==> config.mk <==
export PLATFORM = ihp-sg13g2
export DESIGN_NAME = seg7_scan_reader
export DESIGN_NICKNAME = d
export VERILOG_FILES = /design/src/rtl/seg7_pkg.sv /design/src/rtl/seg7_to_bcd.sv /design/src/rtl/seg7_scan_reader.sv
export SDC_FILE = /design/constraint.sdc
export NUM_CORES = 1
export LEC_CHECK = 0
export BUFFER_PORTS_ARGS = -buffer_cell sg13g2_buf_4
export CAP_MARGIN = 20
export CORE_ASPECT_RATIO = 1.4
export CORE_MARGIN = 24
export CORE_UTILIZATION = 29
export CTS_CLUSTER_DIAMETER = 150
export DETAILED_ROUTE_END_ITERATION = 7
export GPL_TIMING_DRIVEN = 0
export PLACE_DENSITY_LB_ADDON = 0.05
export SYNTH_ARGS = -nofsm -noshare
export SYNTH_HDL_FRONTEND = slang
export SYNTH_SLANG_ARGS = --single-unit
==> constraint.sdc <==
create_clock -name clk -period 2.25 [get_ports clk]
set_input_delay 0.45 -clock clk [delete_from_list [all_inputs] [get_ports clk]]
set_output_delay 0.45 -clock clk [all_outputs]
set_load 0.02 [all_outputs]
==> src/rtl/seg7_pkg.sv <==
// Shared 7-segment constants and scan FSM state type.
// Segment order is {a,b,c,d,e,f,g}: bit6 = a (top), clockwise, bit0 = g (middle).
package seg7_pkg;

  localparam logic [6:0] SEG_0     = 7'h7E;
  localparam logic [6:0] SEG_1     = 7'h30;
  localparam logic [6:0] SEG_2     = 7'h6D;
  localparam logic [6:0] SEG_3     = 7'h79;
  localparam logic [6:0] SEG_4     = 7'h33;
  localparam logic [6:0] SEG_5     = 7'h5B;
  localparam logic [6:0] SEG_6     = 7'h1F;
  localparam logic [6:0] SEG_7     = 7'h70;
  localparam logic [6:0] SEG_8     = 7'h7F;
  localparam logic [6:0] SEG_9     = 7'h7B;
  localparam logic [6:0] SEG_BLANK = 7'h00;

  // A dark digit reads back as F; anything that is not an exact glyph reads back as E.
  localparam logic [3:0] BCD_BLANK = 4'hF;
  localparam logic [3:0] BCD_ERR   = 4'hE;

  // Per-slot capture state: waiting for a stable strobed digit, or already captured it.
  typedef enum logic {
    SETTLE = 1'b0,
    HOLD   = 1'b1
  } scan_state_t;

endpackage

==> src/rtl/seg7_to_bcd.sv <==
// Inverse 7-segment decoder: maps an exact segment pattern back to its BCD digit.
// Only exact glyphs are accepted; partial or corrupted patterns are flagged.
module seg7_to_bcd
  import seg7_pkg::*;
(
  input  logic [6:0] seg,
  output logic [3:0] bcd,
  output logic       err
);

  // Exact-match lookup; blank is a legal pattern, everything else unknown is an error.
  always_comb begin
    bcd = BCD_ERR;
    err = 1'b1;
    case (seg)
      SEG_0:     begin bcd = 4'd0;      err = 1'b0; end
      SEG_1:     begin bcd = 4'd1;      err = 1'b0; end
      SEG_2:     begin bcd = 4'd2;      err = 1'b0; end
      SEG_3:     begin bcd = 4'd3;      err = 1'b0; end
      SEG_4:     begin bcd = 4'd4;      err = 1'b0; end
      SEG_5:     begin bcd = 4'd5;      err = 1'b0; end
      SEG_6:     begin bcd = 4'd6;      err = 1'b0; end
      SEG_7:     begin bcd = 4'd7;      err = 1'b0; end
      SEG_8:     begin bcd = 4'd8;      err = 1'b0; end
      SEG_9:     begin bcd = 4'd9;      err = 1'b0; end
      SEG_BLANK: begin bcd = BCD_BLANK; err = 1'b0; end
      default:   begin bcd = BCD_ERR;   err = 1'b1; end
    endcase
  end

endmodule

==> src/rtl/seg7_scan_reader.sv <==
// Receive side of a multiplexed 7-segment bus: synchronizes the pins, waits for each
// strobed digit to settle, decodes it back to BCD and assembles complete frames
// presented on a valid/ready output.
module seg7_scan_reader
  import seg7_pkg::*;
#(
  parameter int NUM_DIGITS    = 4,
  parameter int STABLE_CYCLES = 8,
  parameter bit SEG_ACT_LOW   = 1'b0,
  parameter bit DIG_ACT_LOW   = 1'b0
) (
  input  logic                    clk,
  input  logic                    rst_n,
  input  logic [6:0]              seg_in,
  input  logic [NUM_DIGITS-1:0]   dig_en,
  output logic                    frame_valid,
  input  logic                    frame_ready,
  output logic [4*NUM_DIGITS-1:0] frame_bcd,
  output logic [NUM_DIGITS-1:0]   frame_err,
  output logic                    overrun
);

  localparam int CNT_W = $clog2(STABLE_CYCLES);
  localparam int IDX_W = (NUM_DIGITS > 1) ? $clog2(NUM_DIGITS) : 1;
  localparam int S_W   = 7 + NUM_DIGITS;
  localparam logic [CNT_W-1:0] CNT_MAX = CNT_W'(STABLE_CYCLES - 1);

  // Synchronizer stages and polarity-corrected sample
  logic [6:0]            seg_s1, seg_s2;
  logic [NUM_DIGITS-1:0] dig_s1, dig_s2;
  logic [6:0]            seg;
  logic [NUM_DIGITS-1:0] dig;
  logic [S_W-1:0]        s, prev;
  logic                  same;
  logic                  dig_onehot;
  logic [IDX_W-1:0]      idx;

  // Capture FSM
  scan_state_t      state, state_next;
  logic [CNT_W-1:0] cnt, cnt_next;
  logic             capture;

  // Decoder outputs
  logic [3:0] dec_bcd;
  logic       dec_err;

  // Pending frame being assembled
  logic [4*NUM_DIGITS-1:0] pend_bcd, next_bcd;
  logic [NUM_DIGITS-1:0]   pend_err, next_err;
  logic [NUM_DIGITS-1:0]   mask, next_mask;
  logic                    complete, out_free, load, drop, accept;

  // Convert a one-hot strobe to its position; only meaningful when the strobe is one-hot.
  function automatic logic [IDX_W-1:0] onehot2idx(input logic [NUM_DIGITS-1:0] oh);
    logic [IDX_W-1:0] r;
    r = '0;
    for (int i = 0; i < NUM_DIGITS; i++) begin
      if (oh[i]) r = IDX_W'(i);
    end
    return r;
  endfunction

  // Two-flop synchronizer on the asynchronous segment and strobe pins.
  always_ff @(posedge clk or negedge rst_n) begin
    if (!rst_n) begin
      seg_s1 <= '0;
      seg_s2 <= '0;
      dig_s1 <= '0;
      dig_s2 <= '0;
    end else begin
      seg_s1 <= seg_in;
      seg_s2 <= seg_s1;
      dig_s1 <= dig_en;
      dig_s2 <= dig_s1;
    end
  end

  assign seg        = SEG_ACT_LOW ? ~seg_s2 : seg_s2;
  assign dig        = DIG_ACT_LOW ? ~dig_s2 : dig_s2;
  assign s          = {seg, dig};
  assign same       = (s == prev);
  assign dig_onehot = (dig != '0) && ((dig & (dig - NUM_DIGITS'(1))) == '0);
  assign idx        = onehot2idx(dig);

  // Previous corrected sample, used to detect a bus that has stopped moving.
  always_ff @(posedge clk or negedge rst_n) begin
    if (!rst_n) prev <= '0;
    else        prev <= s;
  end

  // State register and stability counter.
  always_ff @(posedge clk or negedge rst_n) begin
    if (!rst_n) begin
      state <= SETTLE;
      cnt   <= '0;
    end else begin
      state <= state_next;
      cnt   <= cnt_next;
    end
  end

  // Next-state logic: count identical one-hot samples, capture once, then wait for the bus to move.
  always_comb begin
    state_next = state;
    cnt_next   = cnt;
    capture    = 1'b0;
    case (state)
      SETTLE: begin
        if (!same || !dig_onehot) begin
          cnt_next = '0;
        end else if (cnt == CNT_MAX) begin
          capture    = 1'b1;
          cnt_next   = '0;
          state_next = HOLD;
        end else begin
          cnt_next = cnt + 1'b1;
        end
      end
      HOLD: begin
        if (!same) begin
          cnt_next   = '0;
          state_next = SETTLE;
        end
      end
    endcase
  end

  seg7_to_bcd u_dec (
    .seg (seg),
    .bcd (dec_bcd),
    .err (dec_err)
  );

  // Pending buffer as it would look with the current digit written in; completion looks at this view.
  always_comb begin
    next_bcd  = pend_bcd;
    next_err  = pend_err;
    next_mask = mask;
    next_bcd[4*int'(idx) +: 4] = dec_bcd;
    next_err[idx]              = dec_err;
    next_mask[idx]             = 1'b1;
  end

  assign accept   = frame_valid && frame_ready;
  assign out_free = !frame_valid || frame_ready;
  assign complete = capture && (next_mask == '1);
  assign load     = complete && out_free;
  assign drop     = complete && !out_free;

  // Pending buffer and slot mask; the mask empties whenever a frame completes, kept or dropped.
  always_ff @(posedge clk or negedge rst_n) begin
    if (!rst_n) begin
      pend_bcd <= '0;
      pend_err <= '0;
      mask     <= '0;
    end else if (capture) begin
      pend_bcd <= next_bcd;
      pend_err <= next_err;
      mask     <= complete ? '0 : next_mask;
    end
  end

  // Output register: holds the frame until accepted; a same-edge accept and load keeps valid high.
  always_ff @(posedge clk or negedge rst_n) begin
    if (!rst_n) begin
      frame_valid <= 1'b0;
      frame_bcd   <= '0;
      frame_err   <= '0;
    end else if (load) begin
      frame_valid <= 1'b1;
      frame_bcd   <= next_bcd;
      frame_err   <= next_err;
    end else if (accept) begin
      frame_valid <= 1'b0;
    end
  end

  // One-cycle pulse when a completed frame had nowhere to go.
  always_ff @(posedge clk or negedge rst_n) begin
    if (!rst_n) overrun <= 1'b0;
    else        overrun <= drop;
  end

endmodule
==> results of run 1 <==
## through the flow
step	std cells	hold WS [ps]	worst slack (ps)	util [%]	instance area [um^2]
4_1_cts	370	192.5	52.04	36.29	7936
2_1_floorplan	283	183.6	870.7	-	6448
3_3_place_gp	318	183.7	418.6	31.81	6956
5_1_grt	375	192.9	99.65	36.50	7982
6_report	375	192.0	261.2	36.50	7982
3_5_place_dp	340	184.2	50.82	32.54	7116
## final cells by class
class                   instances  area, um^2
inverters                       9       48.99
multi-input cells             177        2123
repair buffers                 62       713.1
fillers                      1360       13890
flip-flops and latches         83        4066
clock inverters                13       70.76
plain buffers                  14       210.5
clock buffers                  17       749.3
## cells by family after synthesis
family / after synthesis
DFF: 83
xor gates and xnor gates: 13
AOI/OAI and AO/OA: 40
muxes: 46
buffers and inverters: 23
and+or+nand+nor: 78
## synth_stat cells, drive strengths merged
| cell type | count |
|---|---|
| dfrbpq | 83 |
| mux2 | 46 |
| a21oi | 23 |
| nor2 | 20 |
| buf | 14 |
| o21ai | 12 |
| xor2 | 12 |
| and2 | 10 |
| inv | 9 |
| nand2 | 8 |
| nor3 | 8 |
| nand2b | 6 |
| nand3 | 5 |
| or2 | 5 |
| nor2b | 4 |
| and3 | 3 |
| nand3b | 3 |
| nand4 | 3 |
| nor4 | 3 |
| a221oi | 2 |
| a22oi | 2 |
| a21o | 1 |
| xnor2 | 1 |
## report_power, final
group / switching [uW] / total, uW / internal (uW)
registers: 10.5 / 2020 / 2000
clock network: 489 / 1570 / 1080
logic: 60.7 / 108 / 47.7
total: 560 / 3690 / 3130
## final timing paths
kind                            startpoint       endpoint  slack [ps]  cells past startpoint
worst min register to register   seg_s1[2]         seg[2]         190                      0
worst min-delay path             seg_s1[2]         seg[2]         190                      0
worst max-delay path                dig[2]  frame_bcd[14]         260                     11
min in group asynchronous            rst_n      seg_s1[3]         680                      3
max in group asynchronous            rst_n         dig[0]        1080                      5
worst max register to register      dig[2]  frame_bcd[14]         260                     11
## layer usage
metal | part of all wire, % | vias to the layer above | wire [um]
Metal5 | 0 | - | 0
Metal1 | - | 1225 | -
Metal4 | 0.11 | 0 | 12
Metal3 | 43 | 10 | 4710
Metal2 | 57 | 971 | 6302
## registers in the layout, indices dropped and copies added (netlist names), 3 cells and up
register	flops
frame_bcd	16
pend_bcd	16
prev	11
seg	7
seg_s1	7
dig	4
dig_s1	4
frame_err	4
mask	4
pend_err	4
cnt	3
## what timing repair did
item	in CTS	in global routing
setup endpoints to repair	0	16
gates resized for setup	0	1
setup buffers	0	5
==> metrics.md, run 1 <==
| Metric | Value |
|---|---|
| Register area share after synthesis | `63.06%` |
| Initial antenna violation count | `0` |
| Max-fanout violation count | `1` |
| Via count | `2206` |
| CP max stage cell | `nor3_2` |
| Row cnt | `46` |
| Final setup viols | `0` |
| Num Clock Sinks | `83` |
| Worst path cell trace | `buf_8 -> buf_1 -> nor3_2 -> buf_2 -> a22oi_1 -> a21o_1 -> nor3_2 -> nand2_2 -> buf_8 -> buf_1 -> mux2_1` |
| Worst setup SP type | `flop` |
| Initial core utilization | `29.49%` |
| Worst-path fanout max | `8` |
| Diode count | `0` |
| Compound-Gate Fraction of Synth Area | `5.908%` |
| Critical path class | `reg -> reg` |
| Antenna Nets Post-Route | `0` |
| Tot Pwr | `3694 uW` |
| Commonest non-fill, non-tap cell in the layout | `dfrbpq_1` |
| Vias per cell | `5.883` |
| Unrepaired setup endpoints after global routing | `false` |
| Area grow syn2layout | `23.78%` |
| Multiplexer share of the synthesized area | `12.94%` |
| Busiest layer in global routing | `Metal2` |
| Final WL | `11030 um` |
| Max-slew violations | `0` |
| Max Fclk | `502.8 MHz` |
| Distinct cells, synth | `28` |
| Clock transition at path regs | `30 ps` |
| CTS Root Cell | `buf_8` |
| Worst-Margin Slew | `439.1 ps` |
| IO buf count | `35` |
| Global-route usage over all layers | `4.062%` |
| Slew headroom | `82.49%` |
| HP Class | `reg -> reg` |
| Clock skew | `10.87 ps` |
| Flops & latches, synth | `83` |
| Yosys warns | `1` |
| Worst IR Drop VDD | `7.411 mV` |
| DRT iter0 DRCs | `119` |
| Nets | `378` |
| Post-synth top area cell | `dfrbpq_1` |
| Vias in the first global route | `2396` |
| Synth Instances | `283` |
| Hold-fix buffers, CTS | `0` |
| Setup TNS | `0 ps` |
| Synth top area cells | `dfrbpq_1, mux2_1, a21oi_1` |
| LEAKAGE | `0.9245 uW` |
| DRC violations left | `0` |
| Global-route wire length before repair | `17160 um` |
| DP HPWL | `8322 um` |
| Slowest stage delay, CP | `200 ps` |
| Commonest cells after routing, fill and taps aside | `dfrbpq_1, mux2_1, buf_4, buf_1, a21oi_1` |
| Total core area | `21870 um^2` |
| Period utilization | `88.39%` |
| Die height | `224.4 um` |
| Die X-Extent | `174.0 um` |
| Area share of the largest cell type after synthesis | `63.06%` |
| Share of cells above drive strength 1 | `18.40%` |
| Failing checks | `max-fanout violations` |
| CTS tree | `built` |
| Grt ovf | `0` |
| MaxCap Viol Count | `0` |
| Status | `complete, but fails checks` |
| Final Hold Vio Count | `0` |
| Req. time, crit path | `2430 ps` |
| Clock Latency Late Sink | `300 ps` |
| GR Metal2 Demand/Resource | `10.49%` |
| I/O pin count | `36` |
| Final Wtd Congestion | `0.4787` |
| Mean area per synthesized cell | `22.79 um^2` |
| Simple logic cell fraction of the synthesized area | `11.14%` |
| Pwr Density | `462.8 nW/um^2` |
| Net Count, Synth | `297` |
| Dominant delay contributor by cell family on the critical path | `buffers and inverters` |
| CP arrival | `2170 ps` |
| Clock buffer depth | `2` |
| CTS buffer count | `17` |
| Tap cells | `0` |
| Worst path bufs/invs | `5` |
| Crit. End Element | `flop` |
| Largest net degree at the start of global routing | `17` |
| Drt pass-1 iters | `4` |
| Metal4 Track Usage GR | `0%` |
| Min Tclk post-route | `1989 ps` |
| Metal3 Use GR | `6.228%` |
| Mapped cell area | `6448 um^2` |
| Htree depth | `4` |
| Main combinational cell family by area after synthesis | `multiplexers` |
| Die area | `39060 um^2` |
| Post-synthesis xor/xnor area fraction | `2.926%` |
| Drt wl/cell | `29.40 um` |
Note: power is estimated with default switching activity, not from simulation.
==> run 2: changes to the inputs <==
Settings changed: ABC_AREA set to 1.
==> run 2 against run 1 <==
The flow still finishes with violations (max-fanout violations). Cell count rose by 28%. Count of clock-buffer cells in the layout did not move. First-iteration DRC count fell by 39%. Worst hold slack barely moved. Non-clock buffer count fell by 7. Wire length rose by 10%. Via count rose by 21%. Total power barely moved. Area after synthesis rose by 3.7%. Worst setup slack got worse by 6.5 ps. Largest cell class unchanged. Highest routed layer unchanged.
==> metrics.md, run 2 <==
| Metric | Value |
|---|---|
| Status | `complete, but fails checks` |
| Failing checks | `max-fanout violations` |
| Worst setup SP type | `flop` |
| R2R depth | `13` |
| Clock Latency Late Sink | `300 ps` |
| Flops & latches, synth | `83` |
| Die X-Extent | `176.3 um` |
| Tap cells | `0` |
| Final setup viols | `0` |
| HP Class | `reg -> reg` |
| Global-route usage over all layers | `4.440%` |
| Hold-fix buffers, CTS | `0` |
| DRC violations left | `0` |
| CP max stage cell | `dfrbpq_1` |
| Unrepaired setup endpoints after global routing | `false` |
| Nets | `484` |
| CTS Root Cell | `buf_8` |
| Critical path class | `reg -> reg` |
| Worst IR Drop VDD | `4.281 mV` |
| Commonest cells after routing, fill and taps aside | `nand2_1, dfrbpq_1, nor2_1, inv_1, buf_4` |
| Max-slew violations | `0` |
| DRT iter0 DRCs | `73` |
| Grt ovf | `0` |
| Number of fill cells | `1448` |
| Antenna Nets Post-Route | `0` |
| Vias per cell | `5.545` |
| Design area | `8223 um^2` |
| DP HPWL | `9172 um` |
| Area after DPL | `7377 um^2` |
| Dominant delay contributor by cell family on the critical path | `buffers and inverters` |
| Worst path cell trace | `buf_8 -> buf_1 -> xnor2_1 -> nand2_1 -> nand3_1 -> nor3_2 -> nand3_1 -> buf_4 -> nor2b_2 -> buf_8 -> buf_1 -> nand2_2 -> nand2_1` |
| Slowest stage delay, CP | `270 ps` |
| Vias in the first global route | `2850` |
| Max-fanout violation count | `1` |
| Launch point of the worst path | `dig[3]` |
| Clock skew | `5.032 ps` |
| Synth top area cells | `dfrbpq_1, nand2_1, nand2_2` |
| Total core area | `22280 um^2` |
| Req. time, crit path | `2430 ps` |
| Commonest non-fill, non-tap cell in the layout | `nand2_1` |
| MaxCap Viol Count | `0` |
| Die area | `40150 um^2` |
| Hold path start | `seg_s1[3]` |
| Cell count after placement | `449` |
| Yosys warns | `1` |
| Drt pass-1 iters | `4` |
| Diode count | `0` |
| Largest registers | `frame_bcd (16), pend_bcd (16), prev (11)` |
| Register area share after synthesis | `60.80%` |
| Area grow syn2layout | `22.95%` |
| Worst-Margin Slew | `345.3 ps` |
| Synth Instances | `389` |
| Post-Place Worst Slack | `44.04 ps` |
| Worst path bufs/invs | `5` |
| Worst-path fanout max | `8` |
| Post-synth top area cell | `dfrbpq_1` |
| Row cnt | `46` |
| Multi-input logic area | `2288 um^2` |
| Clock buffer depth | `2` |
| Mean area per synthesized cell | `17.19 um^2` |
| CTS buffer count | `17` |
| Share of cells above drive strength 1 | `21.41%` |
| Drt wl/cell | `25.27 um` |
| IO buf count | `35` |
| Register area | `4066 um^2` |
| CTS tree | `built` |
| Levels on crit path | `13` |
| Net Count, Synth | `403` |
| Largest net degree at the start of global routing | `17` |
| Distinct cells, synth | `24` |
| R2R setup slack | `250 ps` |
| Htree depth | `4` |
| Pwr Density | `449.5 nW/um^2` |
| R2r startpoint | `dig[3]` |
| End point of the critical path | `frame_bcd[12]` |
| Via count | `2667` |
| Initial antenna violation count | `0` |
| Max Fclk | `501.2 MHz` |
| Final Hold Vio Count | `0` |
| Fin worst setup slack | `254.7 ps` |
| Num Clock Sinks | `83` |
| Min Tclk post-route | `1995 ps` |
| Initial core utilization | `30.01%` |
| CP arrival | `2170 ps` |
| Final cell count without fillers | `481` |
| Setup TNS | `0 ps` |
| Crit. End Element | `flop` |
| Mapped cell area | `6688 um^2` |
| Final Wtd Congestion | `0.4714` |
| Period utilization | `88.68%` |
| I/O pin count | `36` |
| Die height | `227.7 um` |
| Cell with the most instances after synthesis | `nand2_1` |
| Clock transition at path regs | `30 ps` |
| Slew headroom | `86.23%` |
| Global-route wire length before repair | `19270 um` |
| Post-synth top cells | `nand2_1, dfrbpq_1, nor2_1` |
| LEAKAGE | `0.9238 uW` |
| Reg2reg end | `frame_bcd[12]` |
| Final WL | `12150 um` |
| Main synth FF type | `dfrbpq_1` |
| Area share of the largest cell type after synthesis | `60.80%` |
| Tot Pwr | `3696 uW` |
-- run 2: cell types whose count changed after synthesis, moves of 5 or more --
cell,before,now
nor2_1,20,46
nand2_2,1,32
buf_4,6,0
inv_1,9,32
o21ai_1,12,18
nand2_1,7,109
xnor2_1,1,8
or2_1,5,0
mux2_1,46,4
nor2_2,0,5
xor2_1,12,5
and2_1,10,0
a21oi_1,23,15
-- run 2: repair_timing --
action                                 4_1_cts  5_1_grt
setup buffers                                0        2
gates resized for setup                      0        2
endpoints found under the hold margin        0        0
setup endpoints to repair                    0       22
-- run 2: worst min-delay path by stage --
stage          cells after the start  endpoint  slack [ps]
6_report                           0    seg[3]         190
5_1_grt                            0    seg[3]         190
4_1_cts                            0    seg[3]         190
3_5_place_dp                       0    dig[3]         190
3_3_place_gp                       0    seg[1]         190
2_1_floorplan                      0    dig[0]         180
-- run 2: power breakdown --
group / switching [uW] / internal, uW
registers: 13.7 / 2000
clock network: 498 / 1080
logic: 61.6 / 37.4
total: 573 / 3120
-- run 2: metal layers --
metal	routed length (um)	global-route usage (%)	up-vias
Metal5	0	0	-
Metal4	52	0	0
Metal3	5095	6.843	14
Metal2	7005	11.41	1204
Metal1	-	-	1449
-- run 2: cell type report --
| class | instances | area share, % |
|---|---|---|
| inverters | 37 | 2.648 |
| repair buffers | 62 | 8.694 |
| clock buffers | 17 | 9.113 |
| multi-input cells | 262 | 27.82 |
| clock inverters | 13 | 0.8605 |
| plain buffers | 7 | 1.412 |
| flip-flops and latches | 83 | 49.45 |
-- run 2: logic make-up (layout without fill, tap and decap cells) --
logic type / after synthesis / count (layout) / synth area share, %
AOI/OAI and AO/OA: 33 / 33 / 4.476
and+or+nand+nor: 212 / 212 / 25.83
DFF: 83 / 83 / 60.80
xor gates and xnor gates: 13 / 13 / 2.821
muxes: 4 / 4 / 1.085
buffers and inverters: 44 / 136 / 4.992
-- run 2: through the flow --
| step | util, % | hold slack (ps) |
|---|---|---|
| 6_report | 36.90 | 192.0 |
| 5_1_grt | 36.90 | 190.6 |
| 4_1_cts | 36.79 | 191.1 |
| 3_5_place_dp | 33.11 | 186.3 |
| 3_3_place_gp | 32.29 | 185.4 |
| 2_1_floorplan | - | 183.6 |
==> run 3: changes to the inputs <==
Settings changed: BUFFER_PORTS_ARGS -buffer_cell sg13g2_buf_4 to not set, DONT_BUFFER_PORTS set to 1, REMOVE_ABC_BUFFERS set to 1.
==> run 3 against run 2 <==
The flow still finishes with violations (max-fanout violations). Via count decreased by 7.5%. Wire length fell by 6.0%. Total power decreased by 1.2%. Maximum frequency is 3.2% higher. Cell count decreased by 11%. Critical path depth shrank 1. Register-to-register slack improved by 60 ps. Sequential share of layout area rose by 4.6 points. Critical path type unchanged.
==> metrics.md, run 3 (synthesis results as in run 2) <==
| Metric | Value |
|---|---|
| Die height | `227.7 um` |
| Global-route wire length before repair | `18090 um` |
| Slew headroom | `87.48%` |
| Worst-Margin Slew | `313.8 ps` |
| Worst IR Drop VDD | `4.113 mV` |
| End-of-flow core utilization | `33.76%` |
| CTS buffer count | `17` |
| Req. time, crit path | `2410 ps` |
| Final Hold Vio Count | `0` |
| Metal3 Use GR | `6.904%` |
| Total core area | `22280 um^2` |
| CTS tree | `built` |
| Hold path start | `seg_in[0]` |
| Max Fclk | `517.2 MHz` |
| Largest registers | `frame_bcd (16), pend_bcd (16), prev (11)` |
| Die area | `40150 um^2` |
| Clock buffer depth | `2` |
| CP max stage cell | `buf_1` |
| CTS Root Cell | `buf_8` |
| Num Clock Sinks | `83` |
| Via count | `2467` |
| Initial antenna violation count | `0` |
| Largest net degree at the start of global routing | `84` |
| GR Metal2 Demand/Resource | `10.07%` |
| Min-Delay Endpoint | `seg_s1[0]` |
| Diode count | `0` |
| Critical path class | `reg -> reg` |
| I/O pin count | `36` |
| Clock skew | `5.340 ps` |
| Drt wl/cell | `26.76 um` |
| LEAKAGE | `0.9659 uW` |
| Area grow syn2layout | `12.51%` |
| Area after DPL | `6673 um^2` |
| Period utilization | `85.94%` |
| MaxCap Viol Count | `0` |
| CP arrival | `2090 ps` |
| Metal4 Track Usage GR | `0%` |
| Drt pass-1 iters | `4` |
| Status | `complete, but fails checks` |
| Max-slew violations | `0` |
| Initial core utilization | `30.01%` |
| R2r startpoint | `dig[3]` |
| Reg2reg end | `pend_err[2]` |
| Max-fanout violation count | `1` |
| Hold slack | `181.8 ps` |
| Fin worst setup slack | `316.4 ps` |
| Design area | `7524 um^2` |
| Pwr Density | `485.3 nW/um^2` |
| Worst-path fanout max | `8` |
| Final setup viols | `0` |
| Worst Hold Depth | `0` |
| Busiest layer in global routing | `Metal2` |
| Final WL | `11430 um` |
| Post-Place Worst Slack | `-235.6 ps` |
| Tap cells | `0` |
| Die X-Extent | `176.3 um` |
| DRT iter0 DRCs | `98` |
| Grt ovf | `0` |
| Crit. End Element | `flop` |
| Worst path cell trace | `buf_2 -> nor2_2 -> nand2b_1 -> nand3_1 -> nor3_2 -> nand2_2 -> buf_1 -> inv_4 -> buf_1 -> buf_1 -> nand2_1 -> o21ai_1` |
| Final Wtd Congestion | `0.4829` |
| Global-route usage over all layers | `4.162%` |
| Min Tclk post-route | `1934 ps` |
| Failing checks | `max-fanout violations` |
| DRC violations left | `0` |
| Vias per cell | `5.778` |
| Commonest non-fill, non-tap cell in the layout | `nand2_1` |
| IO buf count | `0` |
| Nets | `430` |
| DP HPWL | `7773 um` |
| Antenna Nets Post-Route | `0` |
| HP Class | `in -> reg` |
| Htree depth | `4` |
| Unrepaired setup endpoints after global routing | `false` |
| Worst setup SP type | `flop` |
| Commonest cells after routing, fill and taps aside | `nand2_1, dfrbpq_1, nor2_1, inv_1, nand2_2` |
| Slowest stage delay, CP | `260 ps` |
| Row cnt | `46` |
| R2R depth | `12` |
| Vias in the first global route | `2706` |
| Clock Latency Late Sink | `290 ps` |
| Clock transition at path regs | `30 ps` |
| Setup TNS | `0 ps` |
| Most used cell, CP | `buf_1` |
| Share of cells above drive strength 1 | `15.46%` |
| R2R setup slack | `320 ps` |
run 3: cell count changes in the layout (fill, tap and decap cells not counted), sizes merged:
cell / change
buf: -54
run 3: how the worst max path moves through the flow:
stage            from            end  cells after the start
3_3_place_gp   dig[3]   frame_bcd[9]                      8
4_1_cts        dig[3]  frame_bcd[15]                     13
2_1_floorplan  dig[3]  frame_bcd[10]                      8
3_5_place_dp   dig[3]   frame_bcd[0]                     13
5_1_grt        dig[3]   frame_bcd[0]                     13
6_report       dig[3]    pend_err[2]                     12
run 3: power breakdown:
part,switching [uW],internal (uW)
sequential,12.4,2010
combinational,40.2,21.8
clock,491,1080
run 3: worst max-delay path, delay by kind of cell, from the launching register on:
family | cells | cell delay (ps)
DFF | 1 | 190
and+or+nand+nor | 6 | 740
AOI/OAI and AO/OA | 1 | 50
buffers and inverters | 5 | 840
run 3: per-layer routing:
| layer | vias up | wire length (um) |
|---|---|---|
| Metal5 | - | 0 |
| Metal4 | 0 | 65 |
| Metal3 | 18 | 5192 |
| Metal2 | 1109 | 6168 |
| Metal1 | 1340 | - |
run 3: final cells by class:
type,count,area (um^2)
fill,1433,14760
sequential,83,4066
multi-input combinational,262,2299
clock buffer,17,749.3
inverter,37,217.7
timing repair buffer,15,121.6
clock inverter,13,70.76
run 3: timing repair:
item,CTS,global route
endpoints found under the setup margin,12,22
pin swaps,1,0
setup buffers,1,0
gates resized for setup,2,4
hold buffers,0,0
run 3: per-stage QoR:
stage	power (uW)	instances
after global routing	3766	427
after CTS	3695	427
after global placement	2096	382
after floorplan	2079	382
final	3652	427
after detailed placement	2097	396
